**config.mk**
```make
export PLATFORM = asap7
export DESIGN_NAME = memory_bus_if
export DESIGN_NICKNAME = d
export VERILOG_FILES = /design/src/rtl/memory_bus_if.sv
export SDC_FILE = /design/constraint.sdc
export NUM_CORES = 1
export LEC_CHECK = 0
export BUFFER_PORTS_ARGS = -buffer_cell BUFx2_ASAP7_75t_R
export CAP_MARGIN = 40
export CORE_UTILIZATION = 42
export CORNER = TC
export CTS_CLUSTER_SIZE = 20
export DETAILED_ROUTE_END_ITERATION = 8
export GPL_ROUTABILITY_DRIVEN = 0
export GPL_TIMING_DRIVEN = 1
export PLACE_DENSITY = 0.66
export SYNTH_ARGS = -nofsm -noshare
export SYNTH_HDL_FRONTEND = slang
export SYNTH_SLANG_ARGS = --single-unit
```
**constraint.sdc**
```tcl
# times in ps, capacitances in fF
create_clock -name BUS_CLK -period 250 [get_ports BUS_CLK]
set_input_delay 25 -clock BUS_CLK [delete_from_list [all_inputs] [get_ports BUS_CLK]]
set_output_delay 25 -clock BUS_CLK [all_outputs]
set_load 1 [all_outputs]
```
**src/rtl/memory_bus_if.sv**
```systemverilog
// ---------------------------------------------------------------------------
// memory_bus_if : CPU write-bus front end, one decoded strobe per write (rev 1.0)
// ---------------------------------------------------------------------------
`default_nettype none

module memory_bus_if #(
  parameter logic [1:0]  SEL_CONTROLLER          = 2'd0,
  parameter logic [1:0]  SEL_MOD                 = 2'd1,
  parameter logic [1:0]  SEL_DUTY_TABLE          = 2'd2,
  parameter logic [1:0]  SEL_STM                 = 2'd3,
  parameter logic [13:0] ADDR_MOD_MEM_WR_SEGMENT = 14'h0020,
  parameter logic [13:0] ADDR_STM_MEM_WR_SEGMENT = 14'h0021,
  parameter logic [13:0] ADDR_STM_MEM_WR_PAGE    = 14'h0022,
  parameter logic [13:0] ADDR_DUTY_TABLE_WR_PAGE = 14'h0023
) (
  input  logic        BUS_CLK,
  input  logic        RST,
  input  logic        EN,
  input  logic        WE,
  input  logic [1:0]  BRAM_SELECT,
  input  logic [13:0] BRAM_ADDR,
  input  logic [15:0] DATA_IN,
  output logic [15:0] WR_DATA,
  output logic        CTL_WE,
  output logic [13:0] CTL_ADDR,
  output logic        MOD_WE,
  output logic [14:0] MOD_ADDR,
  output logic        DUTY_WE,
  output logic [14:0] DUTY_ADDR,
  output logic        STM_WE,
  output logic [18:0] STM_ADDR
);

  logic        en_q,        en_d;
  logic        we_q,        we_d;
  logic [1:0]  sel_q,       sel_d;
  logic [13:0] addr_q,      addr_d;
  logic [15:0] data_q,      data_d;
  logic        we_dly_q,    we_dly_d;

  logic        ctl_we_q,    ctl_we_d;
  logic        mod_we_q,    mod_we_d;
  logic        duty_we_q,   duty_we_d;
  logic        stm_we_q,    stm_we_d;
  logic [15:0] wr_data_q,   wr_data_d;
  logic [13:0] ctl_addr_q,  ctl_addr_d;
  logic [14:0] mod_addr_q,  mod_addr_d;
  logic [14:0] duty_addr_q, duty_addr_d;
  logic [18:0] stm_addr_q,  stm_addr_d;

  logic        mod_seg_q,   mod_seg_d;
  logic        stm_seg_q,   stm_seg_d;
  logic [3:0]  stm_page_q,  stm_page_d;
  logic        duty_page_q, duty_page_d;

  logic        go;

  always_comb begin
    en_d        = EN;
    we_d        = WE;
    sel_d       = BRAM_SELECT;
    addr_d      = BRAM_ADDR;
    data_d      = DATA_IN;
    we_dly_d    = en_q & we_q;

    ctl_we_d    = 1'b0;
    mod_we_d    = 1'b0;
    duty_we_d   = 1'b0;
    stm_we_d    = 1'b0;
    wr_data_d   = wr_data_q;
    ctl_addr_d  = ctl_addr_q;
    mod_addr_d  = mod_addr_q;
    duty_addr_d = duty_addr_q;
    stm_addr_d  = stm_addr_q;

    mod_seg_d   = mod_seg_q;
    stm_seg_d   = stm_seg_q;
    stm_page_d  = stm_page_q;
    duty_page_d = duty_page_q;

    // Rising edge of the sampled EN&WE marks a new CPU write.
    go = en_q & we_q & ~we_dly_q;

    if (go) begin
      wr_data_d = data_q;
      case (sel_q)
        SEL_CONTROLLER: begin
          ctl_we_d   = 1'b1;
          ctl_addr_d = addr_q;
          if (addr_q == ADDR_MOD_MEM_WR_SEGMENT) mod_seg_d   = data_q[0];
          if (addr_q == ADDR_STM_MEM_WR_SEGMENT) stm_seg_d   = data_q[0];
          if (addr_q == ADDR_STM_MEM_WR_PAGE)    stm_page_d  = data_q[3:0];
          if (addr_q == ADDR_DUTY_TABLE_WR_PAGE) duty_page_d = data_q[0];
        end
        SEL_MOD: begin
          mod_we_d   = 1'b1;
          mod_addr_d = {mod_seg_q, addr_q};
        end
        SEL_DUTY_TABLE: begin
          duty_we_d   = 1'b1;
          duty_addr_d = {duty_page_q, addr_q};
        end
        SEL_STM: begin
          stm_we_d   = 1'b1;
          stm_addr_d = {stm_seg_q, stm_page_q, addr_q};
        end
        default: ;
      endcase
    end
  end

  always_ff @(posedge BUS_CLK) begin
    if (RST) begin
      en_q        <= 1'b0;
      we_q        <= 1'b0;
      sel_q       <= 2'd0;
      addr_q      <= 14'd0;
      data_q      <= 16'd0;
      we_dly_q    <= 1'b0;
      ctl_we_q    <= 1'b0;
      mod_we_q    <= 1'b0;
      duty_we_q   <= 1'b0;
      stm_we_q    <= 1'b0;
      wr_data_q   <= 16'd0;
      ctl_addr_q  <= 14'd0;
      mod_addr_q  <= 15'd0;
      duty_addr_q <= 15'd0;
      stm_addr_q  <= 19'd0;
      mod_seg_q   <= 1'b0;
      stm_seg_q   <= 1'b0;
      stm_page_q  <= 4'd0;
      duty_page_q <= 1'b0;
    end else begin
      en_q        <= en_d;
      we_q        <= we_d;
      sel_q       <= sel_d;
      addr_q      <= addr_d;
      data_q      <= data_d;
      we_dly_q    <= we_dly_d;
      ctl_we_q    <= ctl_we_d;
      mod_we_q    <= mod_we_d;
      duty_we_q   <= duty_we_d;
      stm_we_q    <= stm_we_d;
      wr_data_q   <= wr_data_d;
      ctl_addr_q  <= ctl_addr_d;
      mod_addr_q  <= mod_addr_d;
      duty_addr_q <= duty_addr_d;
      stm_addr_q  <= stm_addr_d;
      mod_seg_q   <= mod_seg_d;
      stm_seg_q   <= stm_seg_d;
      stm_page_q  <= stm_page_d;
      duty_page_q <= duty_page_d;
    end
  end

  assign WR_DATA   = wr_data_q;
  assign CTL_WE    = ctl_we_q;
  assign CTL_ADDR  = ctl_addr_q;
  assign MOD_WE    = mod_we_q;
  assign MOD_ADDR  = mod_addr_q;
  assign DUTY_WE   = duty_we_q;
  assign DUTY_ADDR = duty_addr_q;
  assign STM_WE    = stm_we_q;
  assign STM_ADDR  = stm_addr_q;

endmodule

`default_nettype wire

```
==> summary.md, run 1 <==
| Metric | Value |
|---|---|
| Switching Fraction | `20.2%` |
| First-pass DRT Iterations | `4` |
| CTS clk-pin slew, worst paths | `15 ps` |
| Tcrit/Tclk final | `97.4%` |
| Fin crit period | `244 ps` |
| # setup viols final | `0` |
| Max clock buf depth | `2` |
| Final Max Tran Viols | `0` |
| Starting Density | `43.1%` |
| H-tree depth | `4` |
| Residual DRC | `0` |
| Synth top area cells | `DFFHQNx1 54%, OA211x2 14%, INVx1 6.9%, OR2x2 6.3%, AND2x2 4.7%` |
| Crit-path slowest cell | `OR5x2` |
| DRT antenna net count | `0` |
| Syn_nets | `534` |
| Final hold viol count | `0` |
| Design area | `92.1 µm²` |
| Total CTS buffers | `17` |
| Final setup TNS | `0 ps` |
| Final core occ | `58.7%` |
| Setup CP Type | `flip-flop to flip-flop` |
| Pint | `1.15 mW` |
| Clock Skew | `7.53 ps` |
| Leak pwr | `95.8 nW` |
| Relative max-transition margin | `70.6%` |
| Die height | `14.7 µm` |
| Num ports | `119` |
| Slowest Stage Delay on Critical Path | `92 ps` |
| Nets | `763` |
| GRT Resource Usage Total | `8.31%` |
| Most numerous cell in the Yosys netlist | `DFFHQNx1` |
| Synthesized flop and latch total | `125` |
| Syn avg cell area | `0.136 µm²` |
| Reg power frac | `42.9%` |
| Max-cap violations | `0` |
| Yosys top cell area share | `53.8%` |
| Largest net degree at the start of global routing | `40` |
| Crit path DAT | `317 ps` |
| Vias in the first global route | `4800` |
| Syn. warnings | `1` |
| Dpl cell area | `78.4 µm²` |
| Status | `finished, final reports clean` |
| CP startpoint kind | `flip-flop` |
| Syn Std Cell Area | `67.7 µm²` |
| Core Rows | `46` |
| Top_reg_cell synth | `DFFHQNx1` |
| Root buffer cell | `BUFx4` |
| DP HPWL | `961 µm` |
| Post-synth top area cell | `DFFHQNx1` |
| Place WS | `1.77 ps` |
| Comb pwr share | `6.5%` |
| Via-to-Cell Ratio | `5.87` |
| Layout area overhead | `36.0%` |
| Die Span X | `14.7 µm` |
| Hold Crit Class | `input pin to flip-flop` |
| Setup crit end kind | `flip-flop` |
| Core Region | `157 µm²` |
| Initial drt markers | `118` |
| Vias | `4882` |
| CTS sink count | `125` |
| Gr ovfl total | `0` |
| RSZ-0062 raised after global routing | `no` |
| Synth cell count leaders | `125 x DFFHQNx1, 107 x INVx1, 80 x OA211x2, 49 x OR2x2, 36 x AND2x2` |
| Seq/Total Area, Yosys | `53.8%` |
| Cells after Synth | `498` |
| Crit path max fanout | `20` |
| Die footprint | `216 µm²` |
| Critical-path cell list | `OR5x2, OR2x2, OA211x2` |
| Psw | `0.292 mW` |
| Clock Latency Late Sink | `84 ps` |
| Tightest Pin Transition | `94.0 ps` |
| IO buf count | `118` |
| CTS tree | `done` |
| Setup WS post-layout | `6.49 ps` |
| First-pass GRT wire length | `2240 µm` |
| CP Data Required Time | `324 ps` |
| Ant. Diodes | `0` |
| Share of cells above drive strength 1 | `60.3%` |
| PD cells | `15700 mW/mm²` |
| Routed length per instance | `1.66 µm` |
| WL final | `1380 µm` |
| Async SR Flop Fraction | `0%` |
| Clock share of power | `50.6%` |
| F_max | `4.11 GHz` |
| Synth unique cells | `23` |
| Max rail drop VDD | `0.00495 V` |
[cell families (layout without fill, tap and decap cells)]
| kind of cell | count (synthesis) | in the layout | share of synthesized area, % |
|---|---|---|---|
| DFF | 125 | 125 | 53.8 |
| and+or+nand+nor | 148 | 148 | 20.1 |
| buffers and inverters | 138 | 380 | 10.7 |
| AOI/OAI and AO/OA | 87 | 87 | 15.4 |
[critical path, delay by kind of cell, from the launching register on]
kind / cells / cell delay (ps)
compound gates: 1 / 34
flops: 1 / 70
simple gates: 2 / 129
[per-layer routing]
layer	up-vias	routed length, µm	track usage (%)	share of wire (%)
M1	2042	-	-	-
M2	2510	548	17.7	40
M3	248	644	16.0	47
M4	82	117	3.61	8.5
M5	0	67	3.45	4.9
M6	0	0	0	0
M7	-	0	0	0
[flip-flops by register name, summed over array words and instances, names as in the netlist, 2 cells and up]
register,flops
STM_ADDR,19
stm_page_q,4
data_q,16
DUTY_ADDR,15
sel_q,2
MOD_ADDR,15
addr_q,14
WR_DATA,16
CTL_ADDR,14
[path summary, 6_finish.rpt]
kind,to,startpoint,depth (start not counted),slack (ps)
max,STM_ADDR[16],sel_q[1],3,6
min,addr_q[6],BRAM_ADDR[6],5,10
max reg2reg,STM_ADDR[16],sel_q[1],3,6
min reg2reg,stm_page_q[0],stm_page_q[0],1,59
[power by group through the flow]
stage / Sequential (mW) / Clock [mW] / Combinational (mW)
2_1_floorplan: 0.635 / 0 / 0.0436
3_3_place_gp: 0.636 / 0 / 0.0662
3_5_place_dp: 0.636 / 0 / 0.0666
4_1_cts: 0.619 / 0.737 / 0.0934
5_1_grt: 0.619 / 0.757 / 0.0990
6_report: 0.619 / 0.729 / 0.0937
[repair_timing]
action / CTS / global route
hold buffers: 104 / 0
endpoints found under the hold margin: 43 / 0
endpoints found under the setup margin: 0 / 34
gates resized for setup: 0 / 1
setup buffers: 0 / 0
[through the flow]
step,hold WS [ps],instances,power [mW]
floorplan,31.0,498,0.679
global placement,47.6,696,0.702
detailed placement,47.7,696,0.703
CTS,7.90,832,1.45
global route,5.83,832,1.47
finish,9.59,832,1.44
[layout make-up]
| class | count | area, µm² |
|---|---|---|
| Inverter | 109 | 4.83 |
| Tap cell | 92 | 2.68 |
| Multi-Input combinational cell | 235 | 24.0 |
| Clock inverter | 4 | 0.335 |
| Timing Repair Buffer | 239 | 18.0 |
| Clock buffer | 28 | 5.79 |
| Fill cell | 826 | 64.9 |
| Sequential cell | 125 | 36.5 |
[cells in the final DEF, fill, tap and decap left out, types with 5 or more instances in the layout]
cell / synthesis / layout
AND4x1: 9 / 9
OA211x2: 80 / 80
AND2x2: 36 / 36
INVx1: 107 / 106
NOR2x1: 5 / 5
OR2x2: 49 / 49
BUFx2: 20 / 224
NAND2x1: 30 / 30
BUFx10: 0 / 19
AOI211x1: 5 / 5
BUFx6f: 3 / 5
DFFHQNx1: 125 / 125
BUFx3: 6 / 12
AND3x1: 7 / 6
Note: power is estimated with default switching activity, not from simulation.
==> run 2, diff against run 1 <==
Settings changed: ABC_AREA from default to 1, CORE_UTILIZATION 42 to 38, PLACE_DENSITY 0.66 to default, SLEW_MARGIN from default to 20.
==> run 2 against run 1 <==
Effect of this change:
- utilization down 7.1 points
- final cell count is 9.9% higher
- die area increased by 18%
- design area up 7.4%
- routed wire length up 8.6%
- total power grew 2.3%
- largest cell class unchanged
- largest power group unchanged
- combinational power rose by 11%
- hold slack worse by 0.31 ps
- critical path type unchanged
==> summary.md, run 2 <==
| Metric | Value |
|---|---|
| CTS tree | `done (unchanged)` |
| Slowest Stage Delay on Critical Path | `58 ps (was 92 ps)` |
| Largest net degree at the start of global routing | `73 (was 40)` |
| Largest register FFs | `19 (unchanged)` |
| Num ports | `119 (unchanged)` |
| CTS clk-pin slew, worst paths | `15 ps (about the same)` |
| M3 WL | `734 µm (was 644 µm)` |
| WL final | `1500 µm (was 1380 µm)` |
| Leak pwr | `95.6 nW (was 95.8 nW)` |
| Dpl cells | `780 (was 696)` |
| Syn Std Cell Area | `74.3 µm² (was 67.7 µm²)` |
| CTS sink count | `125 (unchanged)` |
| Tightest Pin Transition | `194 ps (was 94.0 ps)` |
| Final setup TNS | `0 ps (unchanged)` |
| DRT antenna net count | `0 (unchanged)` |
| DP HPWL | `1060 µm (was 961 µm)` |
| Core Region | `192 µm² (was 157 µm²)` |
| Reg2Reg Depth | `6 (was 3)` |
| Setup WS post-layout | `9.99 ps (was 6.49 ps)` |
| Share of cells above drive strength 1 | `42.7% (was 60.3%)` |
| Nets | `835 (was 763)` |
| Die footprint | `255 µm² (was 216 µm²)` |
| Max clock buf depth | `2 (unchanged)` |
| Main combinational cell family by area after synthesis | `simple AND/OR/NAND/NOR gates (unchanged)` |
| Layout area overhead | `33.1% (was 36.0%)` |
| IO buf count | `118 (unchanged)` |
| Routed length per instance | `1.64 µm (was 1.66 µm)` |
| Syn. warnings | `1 (unchanged)` |
| CP Data Required Time | `313 ps (was 324 ps)` |
| Compound-Gate Fraction of Synth Area | `18.1% (was 15.4%)` |
| Seq/Total Area, Yosys | `49.1% (was 53.8%)` |
| Root buffer cell | `BUFx4 (unchanged)` |
| Fin crit period | `240 ps (was 244 ps)` |
| Hold_ws | `9.28 ps (was 9.59 ps)` |
| Relative max-transition margin | `39.5% (was 70.6%)` |
| Clock Latency Late Sink | `82 ps (was 84 ps)` |
| PD cells | `14900 mW/mm² (was 15700 mW/mm²)` |
| First-pass GRT wire length | `2430 µm (was 2240 µm)` |
| Initial drt markers | `80 (was 118)` |
| Post-synth top area cell | `DFFHQNx1 (unchanged)` |
| WL M2 | `602 µm (was 548 µm)` |
| Vias in the first global route | `5113 (was 4800)` |
| H-tree depth | `4 (unchanged)` |
| Max-cap violations | `0 (unchanged)` |
| GRT Resource Usage Total | `7.41% (was 8.31%)` |
| Tcrit/Tclk final | `96.0% (was 97.4%)` |
| Die height | `16.0 µm (was 14.7 µm)` |
| DR WL M4 | `100 µm (was 117 µm)` |
| Most numerous cell in the Yosys netlist | `DFFHQNx1 (unchanged)` |
| Critical-path cell list | `NOR2x2, NAND2x2, OR3x2, INVx4, NAND2x1, AOI21x1 (was OR5x2, OR2x2, OA211x2)` |
| Most frequent cells in the layout | `219 x BUFx2, 125 x DFFHQNx1, 116 x INVx1, 106 x NAND2x1, 68 x AOI21x1 (was 224 x BUFx2, 125 x DFFHQNx1, 106 x INVx1, 80 x OA211x2, 49 x OR2x2)` |
| Xor/xnor share of the synthesized area | `0% (unchanged)` |
| Synth unique cells | `23 (unchanged)` |
| CP startpoint kind | `flip-flop (unchanged)` |
| Crit path DAT | `303 ps (was 317 ps)` |
| Clock Skew | `5.04 ps (was 7.53 ps)` |
| Tot Pwr | `1.47 mW (was 1.44 mW)` |
| Starting Density | `38.7% (was 43.1%)` |
| Ant. Diodes | `0 (unchanged)` |
| Hold Path Stages | `3 (was 5)` |
| Synthesized flop and latch total | `125 (unchanged)` |
| First-pass DRT Iterations | `3 (was 4)` |
| # setup viols final | `0 (unchanged)` |
| Syn_nets | `609 (was 534)` |
| Die Span X | `16.0 µm (was 14.7 µm)` |
| Yosys top cell area share | `49.1% (was 53.8%)` |
| Commonest non-fill, non-tap cell in the layout | `BUFx2 (unchanged)` |
| Final Max Tran Viols | `0 (unchanged)` |
| Final hold viol count | `0 (unchanged)` |
| Total CTS buffers | `17 (unchanged)` |
| Setup CP Type | `flip-flop to flip-flop (unchanged)` |
| RSZ-0062 raised after global routing | `no (unchanged)` |
| Syn avg cell area | `0.130 µm² (was 0.136 µm²)` |
| Crit-path slowest cell | `DFFHQNx1 (was OR5x2)` |
| Place WS | `19.1 ps (was 1.77 ps)` |
| Residual DRC | `0 (unchanged)` |
| Synth cell count leaders | `125 x DFFHQNx1, 117 x INVx1, 106 x NAND2x1, 68 x AOI21x1, 37 x AND2x2 (was 125 x DFFHQNx1, 107 x INVx1, 80 x OA211x2, 49 x OR2x2, 36 x AND2x2)` |
| Max rail drop VDD | `0.00491 V (was 0.00495 V)` |
| Simple-gate share of the synthesized area | `22.3% (was 20.1%)` |
| Gr ovfl total | `0 (unchanged)` |
| Top_reg_cell synth | `DFFHQNx1 (unchanged)` |
| Crit path max fanout | `19 (was 20)` |
| Hold Crit Class | `input pin to flip-flop (unchanged)` |
| F_max | `4.17 GHz (was 4.11 GHz)` |
| Async SR Flop Fraction | `0% (unchanged)` |
| Final cell count without fillers | `914 (was 832)` |
| Vias | `5089 (was 4882)` |
| Core Rows | `51 (was 46)` |
| Cells after Synth | `573 (was 498)` |
| Setup crit end kind | `flip-flop (unchanged)` |
| Synth top area cells | `DFFHQNx1 49%, NAND2x1 12%, AOI21x1 11%, INVx1 6.9%, OA21x2 4.9% (was DFFHQNx1 54%, OA211x2 14%, INVx1 6.9%, OR2x2 6.3%, AND2x2 4.7%)` |
| Post-CTS Setup Bufs | `0 (unchanged)` |
| Via-to-Cell Ratio | `5.57 (was 5.87)` |
| Status | `finished, final reports clean (unchanged)` |
| Synthesized-area fraction occupied by adder cells | `0% (unchanged)` |
==> run 2: timing repair <==
item,in CTS,in global routing
hold buffers,102,0
gates resized for setup,0,0
hold endpoints to repair,34,0
==> run 2: metal layers <==
layer | global-route usage, % | part of all wire [%] | vias to the layer above
M1 | - | - | 2173
M4 | 2.95 | 6.7 | 68
M6 | 0 | 0 | 0
M7 | 0 | 0 | -
M3 | 14.8 | 49 | 201
M5 | 2.76 | 3.9 | 0
M2 | 15.7 | 40 | 2647
==> run 2: kinds of logic after synthesis <==
kind of cell | Yosys count
AO/OA/AOI/OAI | 123
buffers and inverters | 148
flip-flops | 125
AND/OR/NAND/NOR | 177
==> run 2: path summary, 6_finish.rpt <==
kind / endpoint / start / slack (ps)
setup / recovery: STM_ADDR[0] / en_q / 10
hold / removal: STM_ADDR[16] / RST / 9
setup reg to reg: STM_ADDR[0] / en_q / 10
hold reg to reg: WR_DATA[12] / data_q[12] / 44
==> run 2: final cells by class <==
type,count,area (µm²)
timing repair buffer,234,17.5
clock inverter,10,1.21
clock buffer,22,5.32
multi-input combinational,300,30.0
fill,1049,93.0
inverter,121,5.42
sequential,125,36.5
tap,102,2.97
==> run 2: critical path: cells and delay by family (launching register included) <==
kind,cells,cell delay [ps]
AOI/OAI and AO/OA,1,14
buffers and inverters,1,37
DFF,1,58
and+or+nand+nor,4,105
==> run 2: stage by stage <==
step | area (µm²) | util [%]
2_1_floorplan | 74.3 | -
3_3_place_gp | 84.9 | 44.3
3_5_place_dp | 84.9 | 44.3
4_1_cts | 98.9 | 51.5
5_1_grt | 98.9 | 51.5
6_report | 98.9 | 51.5
==> run 2: report_power, final <==
part	total (mW)	internal (mW)	switching [mW]	leakage [nW]
Sequential	0.614	0.607	0.00744	27.7
Combinational	0.104	0.0531	0.0510	58.5
Clock	0.756	0.479	0.277	9.44
